### src/rtl/fetch_sequencer.sv
// Instruction fetch sequencer: walks a word-addressed instruction memory from RESET_PC,
// hands each word to a consumer over a valid/ready handshake, and honours branch redirects.
module fetch_sequencer #(
    parameter logic [31:0] RESET_PC  = 32'h0000_0000,
    parameter int          MEM_WORDS = 32
) (
    input  logic        clk,
    input  logic        reset,
    input  logic        start,
    output logic [31:0] mem_addr,
    input  logic [31:0] mem_rdata,
    output logic        instr_valid,
    output logic [31:0] instr,
    output logic [31:0] instr_pc,
    input  logic        out_ready,
    input  logic        redirect_valid,
    input  logic [31:0] redirect_pc,
    output logic        halted,
    output logic        fault,
    output logic [15:0] retired_count
);

    typedef enum logic [2:0] {IDLE, ISSUE, RESP, VALID, HALT, FAULT} state_t;

    localparam logic [32:0] MEM_BYTES = 33'(MEM_WORDS) * 33'd4;

    state_t      state;
    logic [31:0] pc;
    logic        pc_bad;
    logic        handshake;
    logic [15:0] count_next;

    assign mem_addr   = pc;
    assign pc_bad     = (pc[1:0] != 2'b00) || ({1'b0, pc} >= MEM_BYTES);
    assign handshake  = instr_valid && out_ready;
    assign count_next = (retired_count == 16'hFFFF) ? retired_count : retired_count + 16'd1;

    // NOTE: every register here is state, so all assignments are non-blocking; a blocking
    // assignment would let later statements in the same edge see the new value.
    always_ff @(posedge clk or negedge reset) begin
        if (!reset) begin
            state         <= IDLE;
            pc            <= RESET_PC;
            instr         <= 32'h0;
            instr_pc      <= 32'h0;
            instr_valid   <= 1'b0;
            halted        <= 1'b0;
            fault         <= 1'b0;
            retired_count <= 16'h0;
        end else begin
            case (state)
                IDLE: begin
                    if (start) state <= ISSUE;
                end
                ISSUE: begin
                    // A redirect replaces the address before it is checked or issued.
                    if (redirect_valid) begin
                        pc <= redirect_pc;
                    end else if (pc_bad) begin
                        fault <= 1'b1;
                        state <= FAULT;
                    end else begin
                        state <= RESP;
                    end
                end
                RESP: begin
                    if (redirect_valid) begin
                        pc    <= redirect_pc;
                        state <= ISSUE;
                    end else if (mem_rdata == 32'h0) begin
                        halted <= 1'b1;
                        state  <= HALT;
                    end else begin
                        instr       <= mem_rdata;
                        instr_pc    <= pc;
                        instr_valid <= 1'b1;
                        state       <= VALID;
                    end
                end
                VALID: begin
                    if (handshake) retired_count <= count_next;
                    if (redirect_valid) begin
                        pc          <= redirect_pc;
                        instr_valid <= 1'b0;
                        state       <= ISSUE;
                    end else if (handshake) begin
                        pc          <= pc + 32'd4;
                        instr_valid <= 1'b0;
                        state       <= ISSUE;
                    end
                end
                HALT, FAULT: begin
                    if (start) begin
                        pc            <= RESET_PC;
                        retired_count <= 16'h0;
                        halted        <= 1'b0;
                        fault         <= 1'b0;
                        state         <= ISSUE;
                    end
                end
                default: state <= IDLE;
            endcase
        end
    end

endmodule

### config.mk
export PLATFORM = ihp-sg13g2
export DESIGN_NAME = fetch_sequencer
export DESIGN_NICKNAME = d
export VERILOG_FILES = /design/src/rtl/fetch_sequencer.sv
export SDC_FILE = /design/constraint.sdc
export NUM_CORES = 1
export LEC_CHECK = 0
export ABC_AREA = 1
export BUFFER_PORTS_ARGS = -buffer_cell sg13g2_buf_2
export CORE_AREA = 25 25 175 178
export DETAILED_ROUTE_END_ITERATION = 8
export DIE_AREA = 0 0 200 203
export PLACE_DENSITY_LB_ADDON = 0.2
export SETUP_SLACK_MARGIN = 0.1
export SYNTH_ARGS = -nofsm -noshare
export SYNTH_HDL_FRONTEND = slang
export SYNTH_SLANG_ARGS = --single-unit
### constraint.sdc
create_clock -name clk -period 2.47 [get_ports clk]
set_input_delay 0.494 -clock clk [delete_from_list [all_inputs] [get_ports clk]]
set_output_delay 0.494 -clock clk [all_outputs]
set_load 0.02 [all_outputs]
After elaboration in Yosys (flattened, before gate mapping)
Index checks and enable logic that the tools add are counted.

Bitwise logic cells: 2. Equality and inequality tests: 17. Reduce and logical (&&, ||, !) cells: 20. $lt $le $gt $ge: 1. Muxes and demuxes: 29. $add $sub $neg: 2.

Operator list (count): 32-bit 2-to-1 mux (4); 32-bit one-hot mux with 3 select lines (1); 16-bit 2-to-1 mux (3); 32-bit by 3-bit adder with 32-bit output, second input constant (1); 32-bit by 8-bit greater-or-equal comparator with 1-bit output, second input constant (1); 32-bit zero test (1); 16-bit one-hot mux with 2 select lines (1); 3-bit 2-to-1 mux (7); 4-bit AND reduction (5); 16-bit by 1-bit adder with 16-bit output, second input constant (1); 16-bit equality test, second input constant (1); 2-bit inequality test, second input constant (8); 3-bit one-hot mux with 4 select lines (1); 2-bit nonzero test (5); 1-bit 2-to-1 mux (9); 3-bit by 2-bit equality test with 1-bit output, second input constant (2); 3-bit equality test, second input constant (2); 1-bit one-hot mux with 2 select lines (3); 3-bit AND reduction (2); 2-bit by 1-bit inequality test with 1-bit output, second input constant (2); 2-bit OR reduction (2); 3-bit by 1-bit equality test with 1-bit output, second input constant (1); 3-bit zero test (1); 3-bit inequality test, second input constant (1); other kinds (5) (6).

Flip-flop bits (word level): 118. Output and inout port bits: 115. Word-level logic and storage cells: 79.

Logic depth before layout (Yosys ltp)
Gate-level depths: netlist (run 1).

Depth after elaboration: 5. Depth in mapped cells: 21. Mapped depth without buffers: 20.

Least setup slack after synthesis (run 1)
Ideal clock, no wire load.

Path type: reg2reg. Start: register pc[4] (netlist: mem_addr[4]). End: register pc[30] (netlist: mem_addr[30]). Required time: 2.347 ns. Period minus slack after synthesis: 2.372 ns. Buffers on the path: 0. Setup slack: 0.098 ns. Library setup time: 0.123 ns. Cell stages (with the launch flop): 16. Arrival time: 2.249 ns. Path through: dfrbpq_1 > nand3_1 > nor3_2 > nand4_1 > nor3_2 > nand4_1 > nor3_2 > nand4_1 > nor3_2 > nand4_1 > nor2_2 > nand2_2 > nor2b_1 > nand2b_1 > nand3_1 > a21oi_1.

Longest elaborated chain between the ends: 4.

RTL lines: start, declared (RTL line 28) `logic [31:0] pc;`; start signal, assigned (RTL line 58) `pc <= redirect_pc;`; start signal, assigned (RTL line 68) `pc <= redirect_pc;`; start signal, assigned (RTL line 83) `pc <= redirect_pc;`; 32-bit by 3-bit adder with 32-bit output (RTL line 87) `pc <= pc + 32'd4;`; 32-bit 2-to-1 mux (RTL line 86) `end else if (handshake) begin`; 32-bit 2-to-1 mux (RTL line 82) `if (redirect_valid) begin`; 32-bit one-hot mux with 3 select lines (RTL line 51) `case (state)`.

No other way between the ends. The select of a mux whose other input is x is not followed. A chain may end at the register's enable or synchronous reset.

Worst setup path in the final report (run 1)
Start: register pc[3] (netlist: mem_addr[3]). End: register pc[29] (netlist: mem_addr[29]).

The elaborated chain is that of the path after synthesis.

==> results of run 1 <==
==> stage by stage <==
| step | hold WS (ns) | util (%) | cell area, sq um | power, mW | TNS (ns) |
|---|---|---|---|---|---|
| floorplan | 0.290 | - | 9970 | 5.65 | 0 |
| global placement | 0.286 | 52.9 | 11900 | 6.82 | 0 |
| detailed placement | 0.292 | 52.9 | 11900 | 6.88 | -0.00230 |
| CTS | 0.268 | 60.0 | 13500 | 9.60 | 0 |
| global route | 0.269 | 60.7 | 13700 | 10.1 | -0.00265 |
| finish | 0.299 | 60.7 | 13700 | 9.55 | 0 |
==> metal layers <==
layer	share of wire (%)	vias up	wire, um	global-route usage, %
Metal3	47	104	12200	14.3
Metal1	-	2747	-	-
Metal5	0	-	0	0
Metal4	2.1	0	536	0
Metal2	51	2419	13400	20.3
==> logic make-up (layout without fill, tap and decap cells) <==
logic type / count (synthesis) / count (layout)
AOI/OAI and AO/OA: 153 / 153
and+or+nand+nor: 199 / 199
muxes: 24 / 24
DFF: 118 / 118
buffers and inverters: 104 / 407
==> area by class of cell <==
cell class	instances	area, sq um	share of cell area (%)
Timing Repair Buffer	268	2300	16.8
Clock inverter	10	54.4	0.397
Sequential cell	118	5790	42.2
Clock buffer	49	1500	11.0
Inverter	80	437	3.19
Multi-Input combinational cell	376	3610	26.4
==> worst max-delay path, stage by stage (launching register included) <==
cell	delay, ns
dfrbpq_2	0.19
nand3_1	0.14
nor3_2	0.14
nand4_1	0.17
nor3_2	0.14
nand4_1	0.17
nor3_2	0.17
nand4_1	0.21
nor3_2	0.12
nand4_1	0.11
buf_2	0.11
nor3_2	0.15
nand2b_1	0.10
nand2_1	0.05
nand3b_1	0.09
a22oi_1	0.08
==> synthesized netlist by cell type <==
master,number
a21oi_1,108
a221oi_1,1
a22oi_1,30
and2_1,1
and3_1,1
buf_1,23
buf_4,1
dfrbpq_1,118
inv_1,80
mux2_1,24
nand2_1,39
nand2_2,1
nand2b_1,5
nand3_1,30
nand3b_1,2
nand4_1,12
nor2_1,79
nor2_2,1
nor2b_1,6
nor3_1,4
nor3_2,5
nor4_1,13
o21ai_1,14
==> how the worst max path moves through the flow <==
stage / startpoint / to / slack (ns)
final: mem_addr[3]$_DFFE_PN0P_ / mem_addr[29]$_DFFE_PN0P_ / 0.21
after global routing: mem_addr[3]$_DFFE_PN0P_ / mem_addr[31]$_DFFE_PN0P_ / -0.003
after CTS: mem_addr[4]$_DFFE_PN0P_ / mem_addr[30]$_DFFE_PN0P_ / 0.1
after detailed placement: retired_count[1]$_DFFE_PN0P_ / retired_count[6]$_DFFE_PN0P_ / -0.002
after global placement: mem_addr[2]$_DFFE_PN0P_ / mem_addr[31]$_DFFE_PN0P_ / 0.13
after floorplan: mem_addr[2]$_DFFE_PN0P_ / mem_addr[30]$_DFFE_PN0P_ / 0.1
==> power by group through the flow <==
stage | combinational [mW] | sequential (mW) | clock [mW]
after floorplan | 1.10 | 4.55 | 0
after global placement | 2.68 | 4.14 | 0
after detailed placement | 2.70 | 4.17 | 0
after CTS | 2.73 | 4.16 | 2.71
after global routing | 3.01 | 4.23 | 2.81
final | 2.71 | 4.16 | 2.69
==> timing repair <==
action	CTS	global route
setup buffers	4	15
pin swaps	4	9
hold endpoints to repair	0	0
endpoints found under the setup margin	19	27
gates resized for setup	4	14
==> sequential cells by signal, summed over array words and instances (netlist names) <==
signal         cells
retired_count     16
instr_valid        1
fault              1
instr_pc          32
halted             1
state              3
instr             32
mem_addr          32
==> metrics, run 1 <==
share of cells above drive strength 1=29.1%; Tightest Pin Transition=0.417 ns; Antenna Violating Nets Remaining=0; CTS tree=built; iteration count of the initial detailed-routing pass=4; critical path type=flip-flop to flip-flop; Avg Inst Size Synth=16.7 sq um; register-to-register path setup slack=0.21 ns; pre-CTS WS=-0.00230 ns; clock share of power=28.1%; Setup-failing EPs final=0; die width=200 um; nets=962; worst r2r src=mem_addr[3]$_DFFE_PN0P_; fin crit share=91.7%; Final Non-Filler Cells=901; simple-gate area share of the yosys netlist=16.9%; H-tree Lvls=5; Slew HR=83.4%; # hold bufs at CTS=0; Int Pwr=6.74 mW; share of synthesized area spent on multiplexers=4.37%; Inst Count DP=823; power density cells=697 mW/mm^2; IO Port Bufs=183; Net Switching=2.81 mW; synth unique cells=23; Yosys reg bits=118; crit path capture type=flip-flop; dominant cell type by area after synthesis=dfrbpq_1; Ports=184; Worst Reg-to-Reg Cells=15; Well Taps=0; worst min-delay path class=flip-flop to flip-flop; most frequent cells in the layout=buf_2, dfrbpq_1, a21oi_1; filler instances=1185; DR WL/cell=28.9 um; DRC viols=0; post-synthesis sequential area ratio=58.0%; final hold violations=0; Setup Skew=0.00795 ns; combinational family with the most area after synthesis=simple AND/OR/NAND/NOR gates; area of the die=0.0406 sq mm; GRT overflow=0; CTS max path bufs=3; Area growth, synth to finish=37.4%; CP max FO=4; post-DR vias/cell=5.85; CP Data Required Time=2.70 ns; Static Leak=650 nW; unrepaired setup endpoints after global routing=true; DP Wirelength=20.7 mm; Worst-Skew Late Latency=0.37 ns; max-fanout violation count=1; number of max-cap violations=0; minimum clock period=2.26 ns; Max VDD drop=8.73 mV; global-route wire length before repair=39.0 mm; TritonCTS buffer count=49; via count=5270; XOR/XNOR Fraction of Synth Area=0%; Die Y-Extent=203 um; initial antenna violation count=0; GRT Resource Usage Total=8.50%; status=complete, but fails checks; highest clock rate=0.442 GHz; commonest non-fill, non-tap cell in the layout=buf_2; n_diodes=0; gpl congestion=0.571; Net Count, Synth=667; largest net degree at the start of global routing=17; DR iter-0 viols=266; Worst Hold Launch=instr_pc[22]$_DFFE_PN0P_; failing checks=fanout limit; hold endpoint=instr_pc[22]$_DFFE_PN0P_; CTS root buffer=buf_8; top post-synthesis cells by area=dfrbpq_1, a21oi_1, nor2_1, inv_1, mux2_1; switching share of total power=29.5%; worst setup margin=0.206 ns; crit path DAT=2.50 ns; register share of total power=43.5%; Max Slew Vio Count=0; worst hold stages=2; synth warn=1; post-synthesis compound-gate area fraction=14.5%; vias in the first global route=5533; top cell type's share of synthesized area=58.0%; Synth Instances=598; Comb power frac=28.3%; Post-Synthesis Cell Area=0.00997 sq mm; Core ar.=0.0226 sq mm; DRT Wirelength=26.1 mm; Cell Rows=40; Startpoint Class=flip-flop; Reg-to-Reg End=mem_addr[29]$_DFFE_PN0P_; Worst-path clk slew=0.02 ns; Starting Density=44.2%; TritonCTS Sinks=118
No activity file was read; power rests on OpenSTA's default activity.
==> run 2: changes to the inputs <==
Settings changed: BUFFER_PORTS_ARGS -buffer_cell sg13g2_buf_2 to -buffer_cell sg13g2_buf_4.
==> run 2 against run 1 <==
Compared with the run above: sequential cell count stayed put; final cell count is 0.22% higher; the run still ends with fanout limit unresolved; total power is 4.2% higher.
==> metrics, run 2 (synthesis results as in run 1) <==
status=complete, but fails checks (unchanged); failing checks=fanout limit (unchanged); Slew HR=84.5% (was 83.4%); largest net degree at the start of global routing=17 (unchanged); unrepaired setup endpoints after global routing=true (unchanged); TritonCTS Sinks=118 (unchanged); CTS tree=built (unchanged); wl on Metal2=13.8 mm (was 13.4 mm); Worst-path clk slew=0.02 ns (about the same); Finished Cell Area=0.0147 sq mm (was 0.0137 sq mm); Antenna Violating Nets Remaining=0 (unchanged); GRT overflow=0 (unchanged); crit-path max cell delay=0.19 ns (was 0.21 ns); Startpoint Class=flip-flop (unchanged); iteration count of the initial detailed-routing pass=4 (unchanged); Worst Hold Launch=halted$_DFFE_PN0P_ (was instr_pc[22]$_DFFE_PN0P_); max-fanout violation count=1 (unchanged); global-route wire length before repair=39.4 mm (was 39.0 mm); via count=5325 (was 5270); Hold WS=0.301 ns (was 0.299 ns); crit path capture type=flip-flop (unchanged); hold endpoint=halted$_DFFE_PN0P_ (was instr_pc[22]$_DFFE_PN0P_); Worst path slowest cell=dfrbpq_2 (was nand4_1); Layout Utilization=65.2% (was 60.7%); Bufs and invs on worst path=4 (was 1); Ports=184 (unchanged); nets=964 (was 962); highest clock rate=0.431 GHz (was 0.442 GHz); # hold bufs at CTS=0 (unchanged); initial antenna violation count=0 (unchanged); Well Taps=0 (unchanged); final hold violations=0 (unchanged); CP top delay family=simple AND/OR/NAND/NOR gates (unchanged); GRT Resource Usage Total=8.65% (was 8.50%); worst hold stages=2 (unchanged); die width=200 um (unchanged); Starting Density=44.2% (unchanged); CTS root buffer=buf_8 (unchanged); pre-CTS WS=-0.0884 ns (was -0.00230 ns); Setup-failing EPs final=0 (unchanged); DR WL/cell=29.3 um (was 28.9 um); worst setup margin=0.151 ns (was 0.206 ns); Tightest Pin Transition=0.389 ns (was 0.417 ns); Final Non-Filler Cells=903 (was 901); TNS Setup=0 ns (unchanged); worst min-delay path class=flip-flop to flip-flop (unchanged); IO Port Bufs=183 (unchanged); area of the die=0.0406 sq mm (unchanged); CP startpoint=mem_addr[2]$_DFFE_PN0P_ (was mem_addr[3]$_DFFE_PN0P_); Worst Reg-to-Reg Cells=18 (was 15); gpl congestion=0.572 (was 0.571); DRT Wirelength=26.5 mm (was 26.1 mm); Area growth, synth to finish=47.6% (was 37.4%); minimum clock period=2.32 ns (was 2.26 ns); share of cells above drive strength 1=29.3% (was 29.1%); CTS max path bufs=3 (unchanged); worst r2r src=mem_addr[2]$_DFFE_PN0P_ (was mem_addr[3]$_DFFE_PN0P_); n_diodes=0 (unchanged); number of max-cap violations=0 (unchanged); DR iter-0 viols=383 (was 266); placed inst area=0.0129 sq mm (was 0.0119 sq mm); crit path DAT=2.56 ns (was 2.50 ns); crit path cell chain=nand3_1, nor3_2, nand4_1, buf_2, nor3_2, nand4_1, nor3_2, nand4_1, buf_2, nor3_2, nand4_1, buf_4, nor3_2, buf_1, nand2_2, nand2_2, nand3_1, a22oi_1 (was nand3_1, nor3_2, nand4_1, nor3_2, nand4_1, nor3_2, nand4_1, nor3_2, nand4_1, buf_2, nor3_2, nand2b_1, nand2_1, nand3b_1, a22oi_1); post-DR vias/cell=5.90 (was 5.85); Inst Count DP=821 (was 823); Die Y-Extent=203 um (unchanged); register-to-register path setup slack=0.15 ns (was 0.21 ns); critical path type=flip-flop to flip-flop (unchanged); Reg-to-Reg End=mem_addr[28]$_DFFE_PN0P_ (was mem_addr[29]$_DFFE_PN0P_); vias in the first global route=5440 (was 5533); TritonCTS buffer count=49 (unchanged); Static Leak=622 nW (was 650 nW); Cell Rows=40 (unchanged); CP Data Required Time=2.71 ns (was 2.70 ns); CP most frequent cell=nor3_2 (unchanged); Max Slew Vio Count=0 (unchanged); commonest non-fill, non-tap cell in the layout=buf_4 (was buf_2); Max VDD drop=9.45 mV (was 8.73 mV); Metal3 wire len=12.2 mm (about the same); total power=9.96 mW (was 9.55 mW); Setup Skew=0.00540 ns (was 0.00795 ns); power density cells=677 mW/mm^2 (was 697 mW/mm^2); most frequent cells in the layout=buf_4, dfrbpq_1, a21oi_1 (was buf_2, dfrbpq_1, a21oi_1); H-tree Lvls=5 (unchanged); Worst-Skew Late Latency=0.37 ns (about the same); Metal4 routed WL=471 um (was 536 um); fin crit share=93.9% (was 91.7%); CP max FO=4 (unchanged); DP Wirelength=21.1 mm (was 20.7 mm); filler instances=1076 (was 1185); DRC viols=0 (unchanged); Core ar.=0.0226 sq mm (unchanged)
-- run 2: area by class of cell --
cell class                 count  area [sq um]  share of cell area [%]
multi-input combinational    376          3630                    24.6
inverter                      80           437                    2.97
sequential                   118          5790                    39.3
timing repair buffer         270          3310                    22.5
clock inverter                10          54.4                   0.370
clock buffer                  49          1500                    10.2
-- run 2: per-layer routing --
| metal | global-route usage, % | vias up | share of wire (%) |
|---|---|---|---|
| Metal1 | - | 2746 | - |
| Metal2 | 21.2 | 2479 | 52 |
| Metal3 | 14.1 | 100 | 46 |
| Metal4 | 0 | 0 | 1.8 |
| Metal5 | 0 | - | 0 |
-- run 2: how the worst max path moves through the flow --
| stage | slack (ns) | end | cells past startpoint |
|---|---|---|---|
| 2_1_floorplan | 0.1 | mem_addr[30]$_DFFE_PN0P_ | 15 |
| 3_3_place_gp | 0.04 | mem_addr[31]$_DFFE_PN0P_ | 14 |
| 3_5_place_dp | -0.09 | mem_addr[30]$_DFFE_PN0P_ | 15 |
| 4_1_cts | 0.09 | mem_addr[30]$_DFFE_PN0P_ | 18 |
| 5_1_grt | -0.06 | mem_addr[28]$_DFFE_PN0P_ | 18 |
| 6_report | 0.15 | mem_addr[28]$_DFFE_PN0P_ | 18 |
-- run 2: worst min-delay path: cells and delay by family (launching register included) --
| family | cells | cell delay (ns) |
|---|---|---|
| compound gates | 1 | 0.05 |
| buf+inv | 1 | 0.04 |
| flops | 1 | 0.17 |
-- run 2: timing repair --
item	CTS	global route
resized for setup	7	13
endpoints found under the setup margin	22	22
endpoints found under the hold margin	0	0
setup buffers	5	18
pin swaps	2	9
-- run 2: power by group --
part / internal (mW) / switching [mW]
Clock: 1.93 / 0.760
Combinational: 1.37 / 1.71
Sequential: 3.80 / 0.395
Total: 7.09 / 2.86
